==> src/rtl/ray_frame_scheduler_pkg.sv <==
// Shared types for the frame scheduler: camera bundle, FSM states
// and default raster / credit sizing.
package ray_frame_scheduler_pkg;

    typedef struct packed {
        logic signed [15:0] pos_x;
        logic signed [15:0] pos_y;
        logic signed [15:0] pos_z;
        logic signed [15:0] dir_x;
        logic signed [15:0] dir_y;
        logic signed [15:0] dir_z;
        logic        [15:0] fov;
    } Camera;

    typedef enum logic [1:0] {
        IDLE,
        RUN,
        DRAIN,
        DONE
    } sched_state_t;

    localparam int H_RES_DEF        = 640;
    localparam int V_RES_DEF        = 480;
    localparam int PIXEL_WIDTH_DEF  = 10;
    localparam int PIXEL_HEIGHT_DEF = 9;
    localparam int TAG_SIZE         = 48;
    localparam int TAG_BITS_DEF     = 6;

endpackage

==> src/rtl/ray_frame_scheduler_raster_counter.sv <==
// Raster-order x/y walker with wrap-around and last-pixel flag,
// advanced once per accepted pixel.
module raster_counter #(
    parameter int H_RES        = 640,
    parameter int V_RES        = 480,
    parameter int PIXEL_WIDTH  = 10,
    parameter int PIXEL_HEIGHT = 9
) (
    input  logic                    clk,
    input  logic                    reset_n,
    input  logic                    clear,
    input  logic                    advance,
    output logic [PIXEL_WIDTH-1:0]  x,
    output logic [PIXEL_HEIGHT-1:0] y,
    output logic                    last
);

    localparam logic [PIXEL_WIDTH-1:0]  X_MAX = PIXEL_WIDTH'(H_RES - 1);
    localparam logic [PIXEL_HEIGHT-1:0] Y_MAX = PIXEL_HEIGHT'(V_RES - 1);

    logic x_end;
    logic y_end;

    assign x_end = (x == X_MAX);
    assign y_end = (y == Y_MAX);
    assign last  = x_end && y_end;

    always_ff @(posedge clk or negedge reset_n) begin
        if (!reset_n) begin
            x <= '0;
            y <= '0;
        end else if (clear) begin
            x <= '0;
            y <= '0;
        end else if (advance) begin
            if (x_end) begin
                x <= '0;
                y <= y_end ? '0 : y + PIXEL_HEIGHT'(1);
            end else begin
                x <= x + PIXEL_WIDTH'(1);
            end
        end
    end

endmodule

==> src/rtl/ray_frame_scheduler.sv <==
// Frame scheduler: latches the camera, issues tagged pixels in raster
// order under a credit limit, and drains returns before reporting done.
module ray_frame_scheduler
    import ray_frame_scheduler_pkg::*;
#(
    parameter int H_RES        = H_RES_DEF,
    parameter int V_RES        = V_RES_DEF,
    parameter int PIXEL_WIDTH  = PIXEL_WIDTH_DEF,
    parameter int PIXEL_HEIGHT = PIXEL_HEIGHT_DEF,
    parameter int MAX_INFLIGHT = TAG_SIZE,
    parameter int TAG_BITS     = TAG_BITS_DEF
) (
    input  logic                    clk,
    input  logic                    reset_n,
    input  logic                    start,
    input  logic                    abort,
    input  Camera                   cam_in,
    output Camera                   cam_out,
    output logic                    pix_valid,
    input  logic                    pix_ready,
    output logic [PIXEL_WIDTH-1:0]  pixel_x,
    output logic [PIXEL_HEIGHT-1:0] pixel_y,
    output logic [TAG_BITS-1:0]     tag_out,
    input  logic                    ret_valid,
    output logic                    busy,
    output logic                    frame_done,
    output logic                    aborted,
    output logic                    ret_err
);

    localparam int CW = $clog2(MAX_INFLIGHT + 1);
    localparam logic [CW-1:0]       CREDITS = CW'(MAX_INFLIGHT);
    localparam logic [TAG_BITS-1:0] TAG_MAX = TAG_BITS'(MAX_INFLIGHT - 1);

    sched_state_t  state;
    sched_state_t  state_nxt;
    logic [CW-1:0] inflight;
    logic          launch;
    logic          fire;
    logic          last_pix;
    logic          ret_bad;
    logic          drain_empty;

    assign launch    = (state == IDLE) && start;
    assign pix_valid = (state == RUN) && (inflight < CREDITS);
    assign fire      = pix_valid && pix_ready;
    assign ret_bad   = ret_valid && !fire && (inflight == '0);
    // A return landing this cycle may be the one that empties the pipe.
    assign drain_empty = (inflight == '0) ||
                         ((inflight == CW'(1)) && ret_valid);

    assign busy       = (state == RUN) || (state == DRAIN);
    assign frame_done = (state == DONE);

    raster_counter #(
        .H_RES        (H_RES),
        .V_RES        (V_RES),
        .PIXEL_WIDTH  (PIXEL_WIDTH),
        .PIXEL_HEIGHT (PIXEL_HEIGHT)
    ) u_raster (
        .clk     (clk),
        .reset_n (reset_n),
        .clear   (launch),
        .advance (fire),
        .x       (pixel_x),
        .y       (pixel_y),
        .last    (last_pix)
    );

    always_ff @(posedge clk or negedge reset_n) begin
        if (!reset_n) begin
            state <= IDLE;
        end else begin
            state <= state_nxt;
        end
    end

    always_comb begin
        state_nxt = state;
        unique case (state)
            IDLE: begin
                if (start) begin
                    state_nxt = RUN;
                end
            end
            RUN: begin
                if (abort || (fire && last_pix)) begin
                    state_nxt = DRAIN;
                end
            end
            DRAIN: begin
                if (drain_empty) begin
                    state_nxt = DONE;
                end
            end
            DONE: begin
                state_nxt = IDLE;
            end
            default: begin
                state_nxt = IDLE;
            end
        endcase
    end

    // Simultaneous issue and return cancel out.
    always_ff @(posedge clk or negedge reset_n) begin
        if (!reset_n) begin
            inflight <= '0;
        end else if (fire && !ret_valid) begin
            inflight <= inflight + CW'(1);
        end else if (!fire && ret_valid && (inflight != '0)) begin
            inflight <= inflight - CW'(1);
        end
    end

    always_ff @(posedge clk or negedge reset_n) begin
        if (!reset_n) begin
            tag_out <= '0;
        end else if (launch) begin
            tag_out <= '0;
        end else if (fire) begin
            tag_out <= (tag_out == TAG_MAX) ? '0 : tag_out + TAG_BITS'(1);
        end
    end

    always_ff @(posedge clk or negedge reset_n) begin
        if (!reset_n) begin
            cam_out <= '0;
        end else if (launch) begin
            cam_out <= cam_in;
        end
    end

    always_ff @(posedge clk or negedge reset_n) begin
        if (!reset_n) begin
            aborted <= 1'b0;
        end else if (launch) begin
            aborted <= 1'b0;
        end else if ((state == RUN) && abort) begin
            aborted <= 1'b1;
        end
    end

    // A spurious return in the start cycle is still recorded.
    always_ff @(posedge clk or negedge reset_n) begin
        if (!reset_n) begin
            ret_err <= 1'b0;
        end else if (ret_bad) begin
            ret_err <= 1'b1;
        end else if (launch) begin
            ret_err <= 1'b0;
        end
    end

endmodule

==> config.mk <==
export PLATFORM = asap7
export DESIGN_NAME = ray_frame_scheduler
export DESIGN_NICKNAME = d
export VERILOG_FILES = /design/src/rtl/ray_frame_scheduler_pkg.sv /design/src/rtl/ray_frame_scheduler_raster_counter.sv /design/src/rtl/ray_frame_scheduler.sv
export SDC_FILE = /design/constraint.sdc
export NUM_CORES = 1
export LEC_CHECK = 0
export BUFFER_PORTS_ARGS = -buffer_cell BUFx3_ASAP7_75t_R
export CORE_ASPECT_RATIO = 0.5
export CORE_MARGIN = 1.2
export CORE_UTILIZATION = 28
export CORNER = BC
export DETAILED_ROUTE_END_ITERATION = 16
export GPL_TIMING_DRIVEN = 0
export SKIP_LAST_GASP = 1
export SYNTH_ARGS = -nofsm -noshare
export SYNTH_HDL_FRONTEND = slang
export SYNTH_HIERARCHICAL = 1
export SYNTH_MINIMUM_KEEP_SIZE = 0
export SYNTH_SLANG_ARGS = --single-unit
==> constraint.sdc <==
# times in ps, capacitances in fF
create_clock -name clk -period 330 [get_ports clk]
set_input_delay 16.5 -clock clk [delete_from_list [all_inputs] [get_ports clk]]
set_output_delay 16.5 -clock clk [all_outputs]
set_load 1 [all_outputs]
Word level (Yosys, flattened, before mapping)
Index checks and enable logic that the tools add are counted.
- output and inout port bits: 142
- logic and storage cells: 76
- input port bits: 118
- register bits: 147
- equality and inequality tests: 10
- magnitude comparators: 1
- reductions and logical operators: 26
- multiplexer cells: 20
- add/subtract/negate cells: 5
- operator list (cell ; count):
    9-bit 2-to-1 mux ; 4
    10-bit 2-to-1 mux ; 3
    6-bit 2-to-1 mux ; 5
    6-bit by 1-bit adder with 6-bit output, second input constant ; 2
    1-bit logical AND ; 11
    10-bit by 1-bit adder with 10-bit output, second input constant ; 1
    10-bit == test, second input constant ; 1
    2-bit nonzero test ; 5
    9-bit by 1-bit adder with 9-bit output, second input constant ; 1
    9-bit == test, second input constant ; 1
    2-bit case mux with 4 select lines ; 1
    6-bit by 1-bit == test with 1-bit output, second input constant ; 1
    6-bit == test, second input constant ; 1
    6-bit logical NOT ; 1
    6-bit < comparator, second input constant ; 1
    2-bit 2-to-1 mux ; 3
    6-bit nonzero test ; 1
    6-bit by 1-bit subtractor with 6-bit output, second input constant ; 1
    2-bit == test, second input constant ; 2
    1-bit 2-to-1 mux ; 4
    2-bit inequality test, second input constant ; 2
    1-bit logical OR ; 3
    3-bit AND reduction ; 1
    2-bit by 1-bit == test with 1-bit output, second input constant ; 1
    other kinds (4) ; 5

Depth between registers and ports, before layout
Gate-level depths: netlist of the first run.
- word-level depth: 8
- depth in mapped cells: 11
- depth with buffers taken out: 7

Modules after synthesis
The synthesis of the first run kept the hierarchy.
- by module, submodules not included (module ; area each (µm²) ; sequential area each (µm²) ; cells an instance ; instances):
    ray_frame_scheduler ; 83.164 ; 48.522 ; 572 ; 1
    raster_counter ; 16.650 ; 7.203 ; 121 ; 1

Worst setup path after synthesis of the first run
Ideal clock, no wire load.
- path kind: reg-to-reg
- from: reg inflight[4]
- to: reg u_raster.y[7]
- library setup time: 15.4 ps
- path buffers: 2
- path slack: 65.4 ps
- data arrival time: 249.2 ps
- required time: 314.6 ps
- clock period less this slack: 264.6 ps
- stages on the path, launching flop included: 10
- cell sequence: DFFASRHQNx1 > NOR2x1 > OR4x2 > INVx4 > BUFx4f > INVx1 > OR5x2 > BUFx6f > OR5x1 > OAI21x1
- longest elaborated chain between the ends: 5
- RTL lines (element ; RTL line ; source):
    start: declaration ; ray_frame_scheduler.sv:37 ; logic [CW-1:0] inflight;
    start signal: assignment ; ray_frame_scheduler.sv:110 ; inflight <= inflight + CW'(1);
    start signal: assignment ; ray_frame_scheduler.sv:112 ; inflight <= inflight - CW'(1);
    6-bit < comparator ; ray_frame_scheduler.sv:45 ; assign pix_valid = (state == RUN) && (inflight < CREDITS);
    1-bit logical AND ; ray_frame_scheduler.sv:45 ;
    1-bit logical AND ; ray_frame_scheduler.sv:46 ; assign fire = pix_valid && pix_ready;
    via fire ; ray_frame_scheduler.sv:39 ; logic fire;
    2-bit nonzero test (no source line) ; -- ;
    2-bit AND reduction (no source line) ; -- ;
    end signal: assignment ; ray_frame_scheduler_raster_counter.sv:38 ; y <= y_end ? '0 : y + PIXEL_HEIGHT'(1);
    end: declaration ; ray_frame_scheduler_raster_counter.sv:14 ; output logic [PIXEL_HEIGHT-1:0] y,
The timed path passes the listed nets, and every way through them passes these cells.
A chain may end at the register's enable or synchronous reset.

Worst setup path after layout of the first run
- from: reg state[0]
- to: reg u_raster.x[9]
- elaborated cells between the ends (all ways): 7
- those cells by class: eq/ne (1); mux (1); reduce/logical (5)
- RTL lines (element ; RTL line ; source):
    start: declaration ; ray_frame_scheduler.sv:35 ; sched_state_t state;
    start signal: assignment ; ray_frame_scheduler.sv:74 ; state <= state_nxt;
    2-bit logical NOT (*) ; ray_frame_scheduler.sv:44 ; assign launch = (state == IDLE) && start;
    1-bit logical AND (*) ; ray_frame_scheduler.sv:44 ;
    via launch ; ray_frame_scheduler.sv:38 ; logic launch;
    10-bit 2-to-1 mux / 2-bit nonzero test (equally long branches) ; -- ;
    end signal: assignment ; ray_frame_scheduler_raster_counter.sv:40 ; x <= x + PIXEL_WIDTH'(1);
    end: declaration ; ray_frame_scheduler_raster_counter.sv:13 ; output logic [PIXEL_WIDTH-1:0] x,
Mark *: on every way through the listed nets, which the timed path passes. The rest lies on a longest branch.

==> flow_summary.ini, run 1 <==
[final_layout]
multi_input_comb_area_sq_um = 34.37
stdcell_area_sq_um = 157.5
fin_nets = 1472
area_delta_synth_final_pct = 57.78
drive_gt1_share_pct = 53.44
num_antenna_cells = 0
filler_cell_count = 1664
seq_area_sq_um = 55.72
postLayoutCoreUtil_pct = 45.65

[drt]
detail-route-antenna-nets = 0
avgRoutedWirePerCell_um = 1.874
viasPerCell = 5.783
wirelength_um = 2787
drt_iter0_markers = 117
drc_errors = 0
drtPass1Iterations = 4
vias = 8599

[sta]
setup_viol = 0
tightest_slew_ps = 115.7
relSlewSlack_pct = 63.85
fmax_mhz = 3387
setup_tns_ps = 0
min_period_ps = 295.2
fin_crit_sh_pct = 89.47
finalHoldViolations = 0
rsz0062_at_grt = no
fin_skew_ps = 4.935
slew_viol_final = 0

[setup_path]
critPathArrivalTime_ps = 338
crit_path_start_kind = flop
critPathCaptureType = flop
crit_chain = INVx1, OR3x1, INVx2, BUFx3, BUFx3, BUFx4f, NOR2x1, OR5x1, XNOR2x2, AND3x1
reg2reg_from = state[0]$_DFFE_PN0P_
cpPeakStageDelay_ps = 58
cp_common_cell = BUFx3
critPathRequiredTime_ps = 373
cp_slowest_cell = DFFASRHQNx1
r2r_cells = 10
crit_buf_inv = 5
crit_type = flop to flop
cp_max_fo = 10
regToRegSetupSlack_ps = 35
path_delay_family = buffers and inverters
rr_endpoint = u_raster/x[9]$_DFFE_PN0P_

[clock_network]
postCtsSetupBuffers = 0
cts.sinks = 147
clockBufferDepth = 2
clk_pin_slew_worst_paths_ps = 10
cts_root_buffer = BUFx8
post_cts_resized = 0
numCtsBuffers = 17
clock_latency_ps = 59
cts_tree = built
h-tree-depth = 4

[hold_path]
min-delay-start = cam_in[40]
holdPathEnd = cam_out[40]$_DFFE_PN0P_
holdPathStages = 5
hold_path.class = primary input to flop

[place]
placed_cell_area_sq_um = 133.0
hpwl_um = 2083
portBuffers = 259
gp_congestion = 0.5600

[floorplanning]
die_area_sq_um = 458.4
core_area_sq_um = 345.0
row_count = 48
die_w_um = 29.10
start_util_pct = 28.93
pin_count = 260
die_h_um = 15.75

[power_and_ir_drop]
ir_worst_vdd_v = 0.006911
p_leak_nw = 84.32
fin_total_pwr_w = 0.003604
powerDensity_nw_per_um2 = 22880

[yosys]
syn_avg_cell_area_sq_um = 0.1440
yosysMostFrequentCell = DFFASRHQNx1
synthCells = 693
synthesis.area_sq_um = 99.82
yosys.area.top_type_share_pct = 55.83
ys.flop_type = DFFASRHQNx1
seq_area_frac_synth_pct = 55.83
async_flop_share_pct = 100.0
synth_commonest_cells = DFFASRHQNx1, INVx1, AND2x2
ys_types = 37
yosys_warnings = 33
synth.area.top_cells = DFFASRHQNx1, AND2x2, AO21x1, INVx1, XNOR2x2
ys_ff_latch = 147
synth_top_area_cell = DFFASRHQNx1

[global_route]
grt_max_degree = 60
grt_pass1_wl_um = 4311
grt_remaining_overflow = 0
grt_pass1_vias = 8695
grtUsagem4_pct = 2.089
grt.busiest_layer = M3
gr-usage-all-layers_pct = 7.349
grt.m2_usage_pct = 12.61
use_m3_pct = 16.83

[run_status]
outcome = finished clean

[job]
cap_violations = 0
cell type report:
cell class / instances / area share (%)
well taps: 121 / 2.240
tie cells: 147 / 4.083
inverters: 150 / 4.249
repair buffers: 497 / 25.72
plain buffers: 35 / 1.870
clock inverters: 5 / 0.2777
multi-input cells: 359 / 21.82
flip-flops and latches: 147 / 35.38
clock buffers: 26 / 4.360
report_power, final:
group | leakage, nW | switching, W | total [W] | internal (W)
sequential | 16.5 | 0.000118 | 0.00115 | 0.00104
clock | 7.12 | 0.000306 | 0.000903 | 0.000596
combinational | 60.7 | 0.000686 | 0.00155 | 0.000862
total | 84.3 | 0.00111 | 0.00360 | 0.00249
metal layers:
| metal | wire length, um | part of all wire [%] |
|---|---|---|
| M7 | 0 | 0 |
| M6 | 0 | 0 |
| M5 | 284 | 10 |
| M4 | 166 | 6.0 |
| M3 | 1504 | 54 |
| M2 | 832 | 30 |
repair_timing:
item / 4_1_cts / 5_1_grt
hold buffers: 236 / 0
endpoints found under the hold margin: 149 / 0
setup endpoints to repair: 0 / 0
cell families (layout without fill, tap and decap cells):
| logic type | Yosys count | in the layout | synth area share (%) |
|---|---|---|---|
| AND/OR/NAND/NOR | 198 | 198 | 18.39 |
| flip-flops | 147 | 147 | 55.83 |
| AO/OA/AOI/OAI | 145 | 145 | 13.47 |
| XOR/XNOR | 16 | 16 | 2.571 |
| buffers and inverters | 185 | 713 | 9.655 |
| other | 2 | 147 | 0.08764 |
placed cells by master (no fill, tap or decap), drive strengths merged, types with 10 or more instances in the layout:
cell type and instances:
TIEHI 147, NOR2 11, BUF 558, XNOR2 12, INV 155, OR4 12, OR3 14, AO21 120
AND2 121, AND3 14, OAI21 10, DFFASRHQN 147
through the flow:
step	hold slack, ps	std cells	setup WS (ps)
5_1_grt	1.806	1487	25.23
3_3_place_gp	35.52	1218	38.48
2_1_floorplan	-0.4035	838	65.39
4_1_cts	2.572	1487	35.12
6_report	2.906	1487	34.76
3_5_place_dp	29.56	1220	37.53
flip-flops by register name (all words and copies together) (netlist names):
signal and flops:
cam_out 112, u_raster/x 10, u_raster/y 9, inflight 6
tag_out 6, state 2, aborted 1, ret_err 1
how the worst max path moves through the flow:
stage | start | endpoint | slack [ps] | depth (start not counted)
after global placement | state[0]$_DFFE_PN0P_ | u_raster/x[9]$_DFFE_PN0P_ | 38 | 10
after detailed placement | state[0]$_DFFE_PN0P_ | u_raster/x[9]$_DFFE_PN0P_ | 38 | 10
after global routing | state[0]$_DFFE_PN0P_ | u_raster/x[9]$_DFFE_PN0P_ | 25 | 10
after floorplan | inflight[4]$_DFFE_PN0P_ | u_raster/y[7]$_DFFE_PN0P_ | 65 | 9
after CTS | state[0]$_DFFE_PN0P_ | u_raster/x[9]$_DFFE_PN0P_ | 35 | 10
final | state[0]$_DFFE_PN0P_ | u_raster/x[9]$_DFFE_PN0P_ | 35 | 10
worst register-to-register path, delay by kind of cell, from the launching register on:
| family | cells | stage delay (ps) |
|---|---|---|
| buffers and inverters | 5 | 111 |
| flip-flops | 1 | 58 |
| AND/OR/NAND/NOR | 4 | 90 |
| XOR/XNOR | 1 | 22 |
Power figures use the tool's default switching activity.
==> inputs of run 2 (changes only) <==
--- a/config.mk
+++ b/config.mk
@@ -5,13 +5,14 @@
 export SDC_FILE = /design/constraint.sdc
 export NUM_CORES = 1
 export LEC_CHECK = 0
-export BUFFER_PORTS_ARGS = -buffer_cell BUFx3_ASAP7_75t_R
 export CORE_ASPECT_RATIO = 0.5
 export CORE_MARGIN = 1.2
 export CORE_UTILIZATION = 28
 export CORNER = BC
 export DETAILED_ROUTE_END_ITERATION = 16
+export DONT_BUFFER_PORTS = 1
 export GPL_TIMING_DRIVEN = 0
+export RECOVER_POWER = 50
 export SKIP_LAST_GASP = 1
 export SYNTH_ARGS = -nofsm -noshare
 export SYNTH_HDL_FRONTEND = slang
==> run 2 against run 1 <==
Net effect: the flow now finishes with violations (max-slew violations); non-clock buffer count shrank 142; sequential share of layout area grew 3.7 points; clock-buffer cell count shrank 1; sequential power is essentially flat; core utilization shrank 4.3 points; critical path depth is the same; combinational power shrank 3%; worst setup slack lost 2.5 ps; power shrank 1.7%; flip-flop and latch count is the same; largest cell class unchanged; largest power group unchanged.
==> flow_summary.ini, run 2 (synthesis gave the netlist of run 1 again) <==
[power_and_ir_drop]
pwr-share-clk_pct = 25.0
p_leak_nw = 72.71
powerDensity_nw_per_um2 = 24830
switchingPower_w = 0.001127
switching_share_pct = 31.79
fin_total_pwr_w = 0.003543
p_comb_share_pct = 42.4
seq_power_share_pct = 32.7
ir_worst_vdd_v = 0.006570
internal-power_w = 0.002417

[clock_network]
clk_pin_slew_worst_paths_ps = 10
holdBufCountCts = 201
h-tree-depth = 4
cts.sinks = 147
cts_tree = built
clock_latency_ps = 60
cts_root_buffer = BUFx8
clockBufferDepth = 2
postCtsSetupBuffers = 0
numCtsBuffers = 17

[global_route]
grt_pass1_wl_um = 3919
grt_remaining_overflow = 0
grtUsagem4_pct = 2.709
gr-usage-all-layers_pct = 6.844
grt_max_degree = 124
grt_pass1_vias = 7402
grt.busiest_layer = M3
grt.m2_usage_pct = 11.21
use_m3_pct = 14.86

[place]
portBuffers = 0
gp_congestion = 0.5739
hpwl_um = 1886
placed_cell_area_sq_um = 109.7

[sta]
tightest_slew_ps = 338.9
relSlewSlack_pct = -5.908
fmax_mhz = 3358
rsz0062_at_grt = no
slew_viol_final = 41
setup_tns_ps = 0
finalHoldViolations = 0
fin_crit_sh_pct = 90.23
fin_skew_ps = 4.037
setup_viol = 0
min_period_ps = 297.8

[final_layout]
largest_reg_flops = 112
num_antenna_cells = 0
final_common_cell = BUFx2
postLayoutCoreUtil_pct = 41.36
reg.largest.list = cam_out x112, u_raster/x x10, u_raster/y x9
area_delta_synth_final_pct = 42.96
stdcell_area_sq_um = 142.7
filler_cell_count = 1550
drive_gt1_share_pct = 48.00
final_cell_mix = BUFx2, DFFASRHQNx1, TIEHIx1
fin_nets = 1330
top_register = cam_out

[setup_path]
cp_max_fo = 10
r2r_cells = 10
critPathArrivalTime_ps = 341
rr_endpoint = u_raster/x[9]$_DFFE_PN0P_
crit_path_start_kind = flop
critPathRequiredTime_ps = 373
crit_type = flop to flop
reg2reg_from = state[0]$_DFFE_PN0P_
critPathCaptureType = flop
regToRegSetupSlack_ps = 32

[floorplanning]
pin_count = 260
die_h_um = 15.75
core_area_sq_um = 345.0
start_util_pct = 28.93
row_count = 48
die_area_sq_um = 458.4
die_w_um = 29.10

[hold_path]
hold_path.class = primary input to flop
holdPathEnd = ret_err$_DFFE_PN0P_
min-delay-start = ret_valid
holdPathStages = 4

[drt]
viasPerCell = 6.103
wirelength_um = 2770
avgRoutedWirePerCell_um = 2.061
drtPass1Iterations = 4
vias = 8202
drc_errors = 0
drt_iter0_markers = 116
detail-route-antenna-nets = 0

[run_status]
outcome = finished with violations
violations = max-slew violations

[job]
cap_violations = 0
-- run 2: metal layers --
layer	part of all wire, %	wire [um]	vias up
M1	-	-	3033
M2	28	785	4338
M3	54	1489	555
M4	7.4	204	276
M5	10	290	0
M6	0	0	0
M7	0	0	-
-- run 2: final cells by class --
type                       instances  area (sq um)  area share, %
clock buffer                      25         6.678          4.680
clock inverter                     5        0.4520         0.3167
sequential                       147         55.72          39.05
buffer                            35         2.945          2.064
tie                              147         6.430          4.506
multi-input combinational        359         34.37          24.08
tap                              121         3.528          2.473
inverter                         150         6.692          4.690
timing repair buffer             355         25.88          18.14
-- run 2: worst max-delay path, stage by stage, from the launching register on --
cell and delay [ps]:
DFFASRHQNx1 59, INVx1 23, OR3x1 29, INVx2 14, BUFx3 23, BUFx3 23
BUFx4f 20, NOR2x1 10, OR5x1 35, XNOR2x2 22, AND3x1 17
-- run 2: through the flow --
stage	cells	setup slack [ps]	hold slack, ps
floorplan	838	65.39	-0.4035
global placement	959	38.48	7.456
detailed placement	959	38.43	7.487
CTS	1190	33.53	-30.82
global route	1344	23.66	1.017
finish	1344	32.23	2.563
-- run 2: power by group through the flow --
stage / Sequential (W) / Clock (W) / Combinational (W)
3_5_place_dp: 0.00117 / 0 / 0.00103
5_1_grt: 0.00117 / 0.000917 / 0.00157
6_report: 0.00116 / 0.000885 / 0.00150
2_1_floorplan: 0.00115 / 0 / 0.000885
4_1_cts: 0.00116 / 0.000892 / 0.00130
3_3_place_gp: 0.00116 / 0 / 0.00102
-- run 2: worst max-delay path by stage --
stage                             from                   endpoint  slack (ps)  cells past startpoint
4_1_cts           state[0]$_DFFE_PN0P_  u_raster/x[9]$_DFFE_PN0P_          34                     10
6_report          state[0]$_DFFE_PN0P_  u_raster/x[9]$_DFFE_PN0P_          32                     10
3_3_place_gp      state[0]$_DFFE_PN0P_  u_raster/x[9]$_DFFE_PN0P_          38                     10
2_1_floorplan  inflight[4]$_DFFE_PN0P_  u_raster/y[7]$_DFFE_PN0P_          65                      9
3_5_place_dp      state[0]$_DFFE_PN0P_  u_raster/x[9]$_DFFE_PN0P_          38                     10
5_1_grt           state[0]$_DFFE_PN0P_  u_raster/x[9]$_DFFE_PN0P_          24                     10
==> inputs of run 3 (changes only) <==
--- a/config.mk
+++ b/config.mk
@@ -5,6 +5,8 @@
 export SDC_FILE = /design/constraint.sdc
 export NUM_CORES = 1
 export LEC_CHECK = 0
+export CELL_PAD_IN_SITES_DETAIL_PLACEMENT = 1
+export CELL_PAD_IN_SITES_GLOBAL_PLACEMENT = 1
 export CORE_ASPECT_RATIO = 0.5
 export CORE_MARGIN = 1.2
 export CORE_UTILIZATION = 28
@@ -12,6 +14,7 @@
 export DETAILED_ROUTE_END_ITERATION = 16
 export DONT_BUFFER_PORTS = 1
 export GPL_TIMING_DRIVEN = 0
+export PLACE_DENSITY_LB_ADDON = 0.1
 export RECOVER_POWER = 50
 export SKIP_LAST_GASP = 1
 export SYNTH_ARGS = -nofsm -noshare
==> run 3 against run 2 <==
Net effect: the run ends with negative hold slack unresolved; sequential power is essentially flat; core utilization grew 0.072 points; via count shrank 2.6%; combinational power is essentially flat; critical endpoint unchanged.
==> flow_summary.ini, run 3 (synthesis gave the netlist of run 1 again) <==
[run_status]
outcome = finished with violations
violations = negative hold slack

[setup_path]
cp_common_cell = BUFx3
reg2reg_from = state[0]$_DFFE_PN0P_
regToRegSetupSlack_ps = 35
cp_slowest_cell = DFFASRHQNx1
cp-endpoint = u_raster/x[9]$_DFFE_PN0P_
rr_endpoint = u_raster/x[9]$_DFFE_PN0P_
path_delay_family = buffers and inverters
crit_chain = INVx1, OR3x1, INVx2, BUFx3, BUFx3, BUFx4f, NOR2x1, OR5x1, XNOR2x2, AND3x1
cpPeakStageDelay_ps = 58
cp_max_fo = 10
critical_path_cell_count = 10
crit_buf_inv = 5
crit_type = flop to flop
r2r_cells = 10
crit_path_start_kind = flop
critPathArrivalTime_ps = 340
crit_path_start = state[0]$_DFFE_PN0P_
critPathCaptureType = flop
critPathRequiredTime_ps = 375

[final_layout]
num_antenna_cells = 0
filler_cell_count = 2286
seq_area_sq_um = 55.72
largest_reg_flops = 112
finalNonFillerCells = 1344
multi_input_comb_area_sq_um = 34.37
top_register = cam_out
final_cell_mix = BUFx2, DFFASRHQNx1, TIEHIx1
area_delta_synth_final_pct = 43.21
fin_nets = 1330
final_common_cell = BUFx2
drive_gt1_share_pct = 48.00
reg.largest.list = cam_out x112, u_raster/x x10, u_raster/y x9

[sta]
relSlewSlack_pct = 9.025
whs_ps = -0.03680
fin_skew_ps = 5.739
tightest_slew_ps = 291.1
setup_viol = 0
fin_crit_sh_pct = 89.51
fmax_mhz = 3386
slew_viol_final = 0
rsz0062_at_grt = no
finalHoldViolations = 1
min_period_ps = 295.4
setup_tns_ps = 0

[drt]
avgRoutedWirePerCell_um = 2.113
detail-route-antenna-nets = 0
drc_errors = 0
m4_length_um = 176
vias = 7987
drtPass1Iterations = 4
m3_length_um = 1457
drt_iter0_markers = 110
m2_length_um = 950
viasPerCell = 5.943
wirelength_um = 2840

[clock_network]
cts.sinks = 147
cts_tree = built
h-tree-depth = 4
cts_root_buffer = BUFx8
postCtsSetupBuffers = 0
clock_latency_ps = 61
clockBufferDepth = 2
clk_pin_slew_worst_paths_ps = 9
numCtsBuffers = 17

[global_route]
grt_pass1_vias = 7440
gr-usage-all-layers_pct = 7.233
grt_pass1_wl_um = 4094
grt_remaining_overflow = 0
grt_max_degree = 108

[power_and_ir_drop]
powerDensity_nw_per_um2 = 24880
ir_worst_vdd_v = 0.006357
p_leak_nw = 72.99

[place]
gp_congestion = 0.5575
hpwl_um = 1932
portBuffers = 0
placedCellCount = 959

[floorplanning]
die_w_um = 29.10
row_count = 48
start_util_pct = 28.93
die_h_um = 15.75
pin_count = 260
core_area_sq_um = 345.0
die_area_sq_um = 458.4

[job]
cap_violations = 0

[hold_path]
hold_path.class = primary input to flop
==> run 3: cell count changes in the layout (fill, tap and decap cells not counted) <==
| cell | change |
|---|---|
| BUFx12 | +1 |
| BUFx2 | -2 |
| BUFx8 | +1 |
| INVx3 | -2 |
| INVx4 | +5 |
| INVx5 | -3 |
==> run 3: final cells by class <==
type	count	share of cell area [%]
timing repair buffer	355	18.10
clock buffer	25	4.855
sequential	147	38.98
clock inverter	5	0.3060
multi-input combinational	359	24.04
tap	121	2.468
inverter	150	4.682
buffer	35	2.060
tie	147	4.498
==> run 3: routing by layer <==
metal,track usage (%),part of all wire (%)
M7,0,0
M6,0,0
M5,4.780,9.0
M4,2.890,6.2
M3,14.86,51
M2,13.08,33
==> run 3: worst min-delay path, delay by kind of cell <==
| kind | cells | cell delay (ps) |
|---|---|---|
| buf+inv | 2 | 11 |
| compound gates | 1 | 15 |
| simple gates | 2 | 27 |
==> run 3: how the worst min path moves through the flow <==
stage                     from                        end  slack (ps)  cells after the start
floorplan              reset_n        aborted$_DFFE_PN0P_        -0.4                      0
global placement       reset_n  u_raster/x[5]$_DFFE_PN0P_           7                      0
detailed placement     reset_n  u_raster/y[5]$_DFFE_PN0P_           8                      0
CTS                 cam_in[70]    cam_out[70]$_DFFE_PN0P_         -33                      2
global route         pix_ready     tag_out[1]$_DFFE_PN0P_         0.2                      5
finish               pix_ready     tag_out[1]$_DFFE_PN0P_       -0.04                      5
==> run 3: timing repair <==
action / CTS / global route
hold endpoints to repair: 271 / 55
hold buffers: 199 / 155
endpoints found under the setup margin: 0 / 0
==> run 3: stage by stage <==
| stage | setup WS (ps) | instance area (sq um) | total power [W] | util [%] |
|---|---|---|---|---|
| after detailed placement | 36.89 | 109.7 | 0.002199 | 31.79 |
| after global routing | 22.90 | 142.9 | 0.003696 | 41.43 |
| after CTS | 33.82 | 131.7 | 0.003389 | 38.16 |
| after global placement | 37.61 | 109.7 | 0.002192 | 31.79 |
| final | 34.63 | 142.9 | 0.003556 | 41.43 |
| after floorplan | 65.39 | 106.2 | 0.002035 | - |
==> run 3: where the power goes <==
part / leakage, nW / switching, W / internal [W]
combinational: 49.3 / 0.000685 / 0.000799
clock: 7.22 / 0.000314 / 0.000605
sequential: 16.5 / 0.000116 / 0.00104
total: 73.0 / 0.00111 / 0.00244
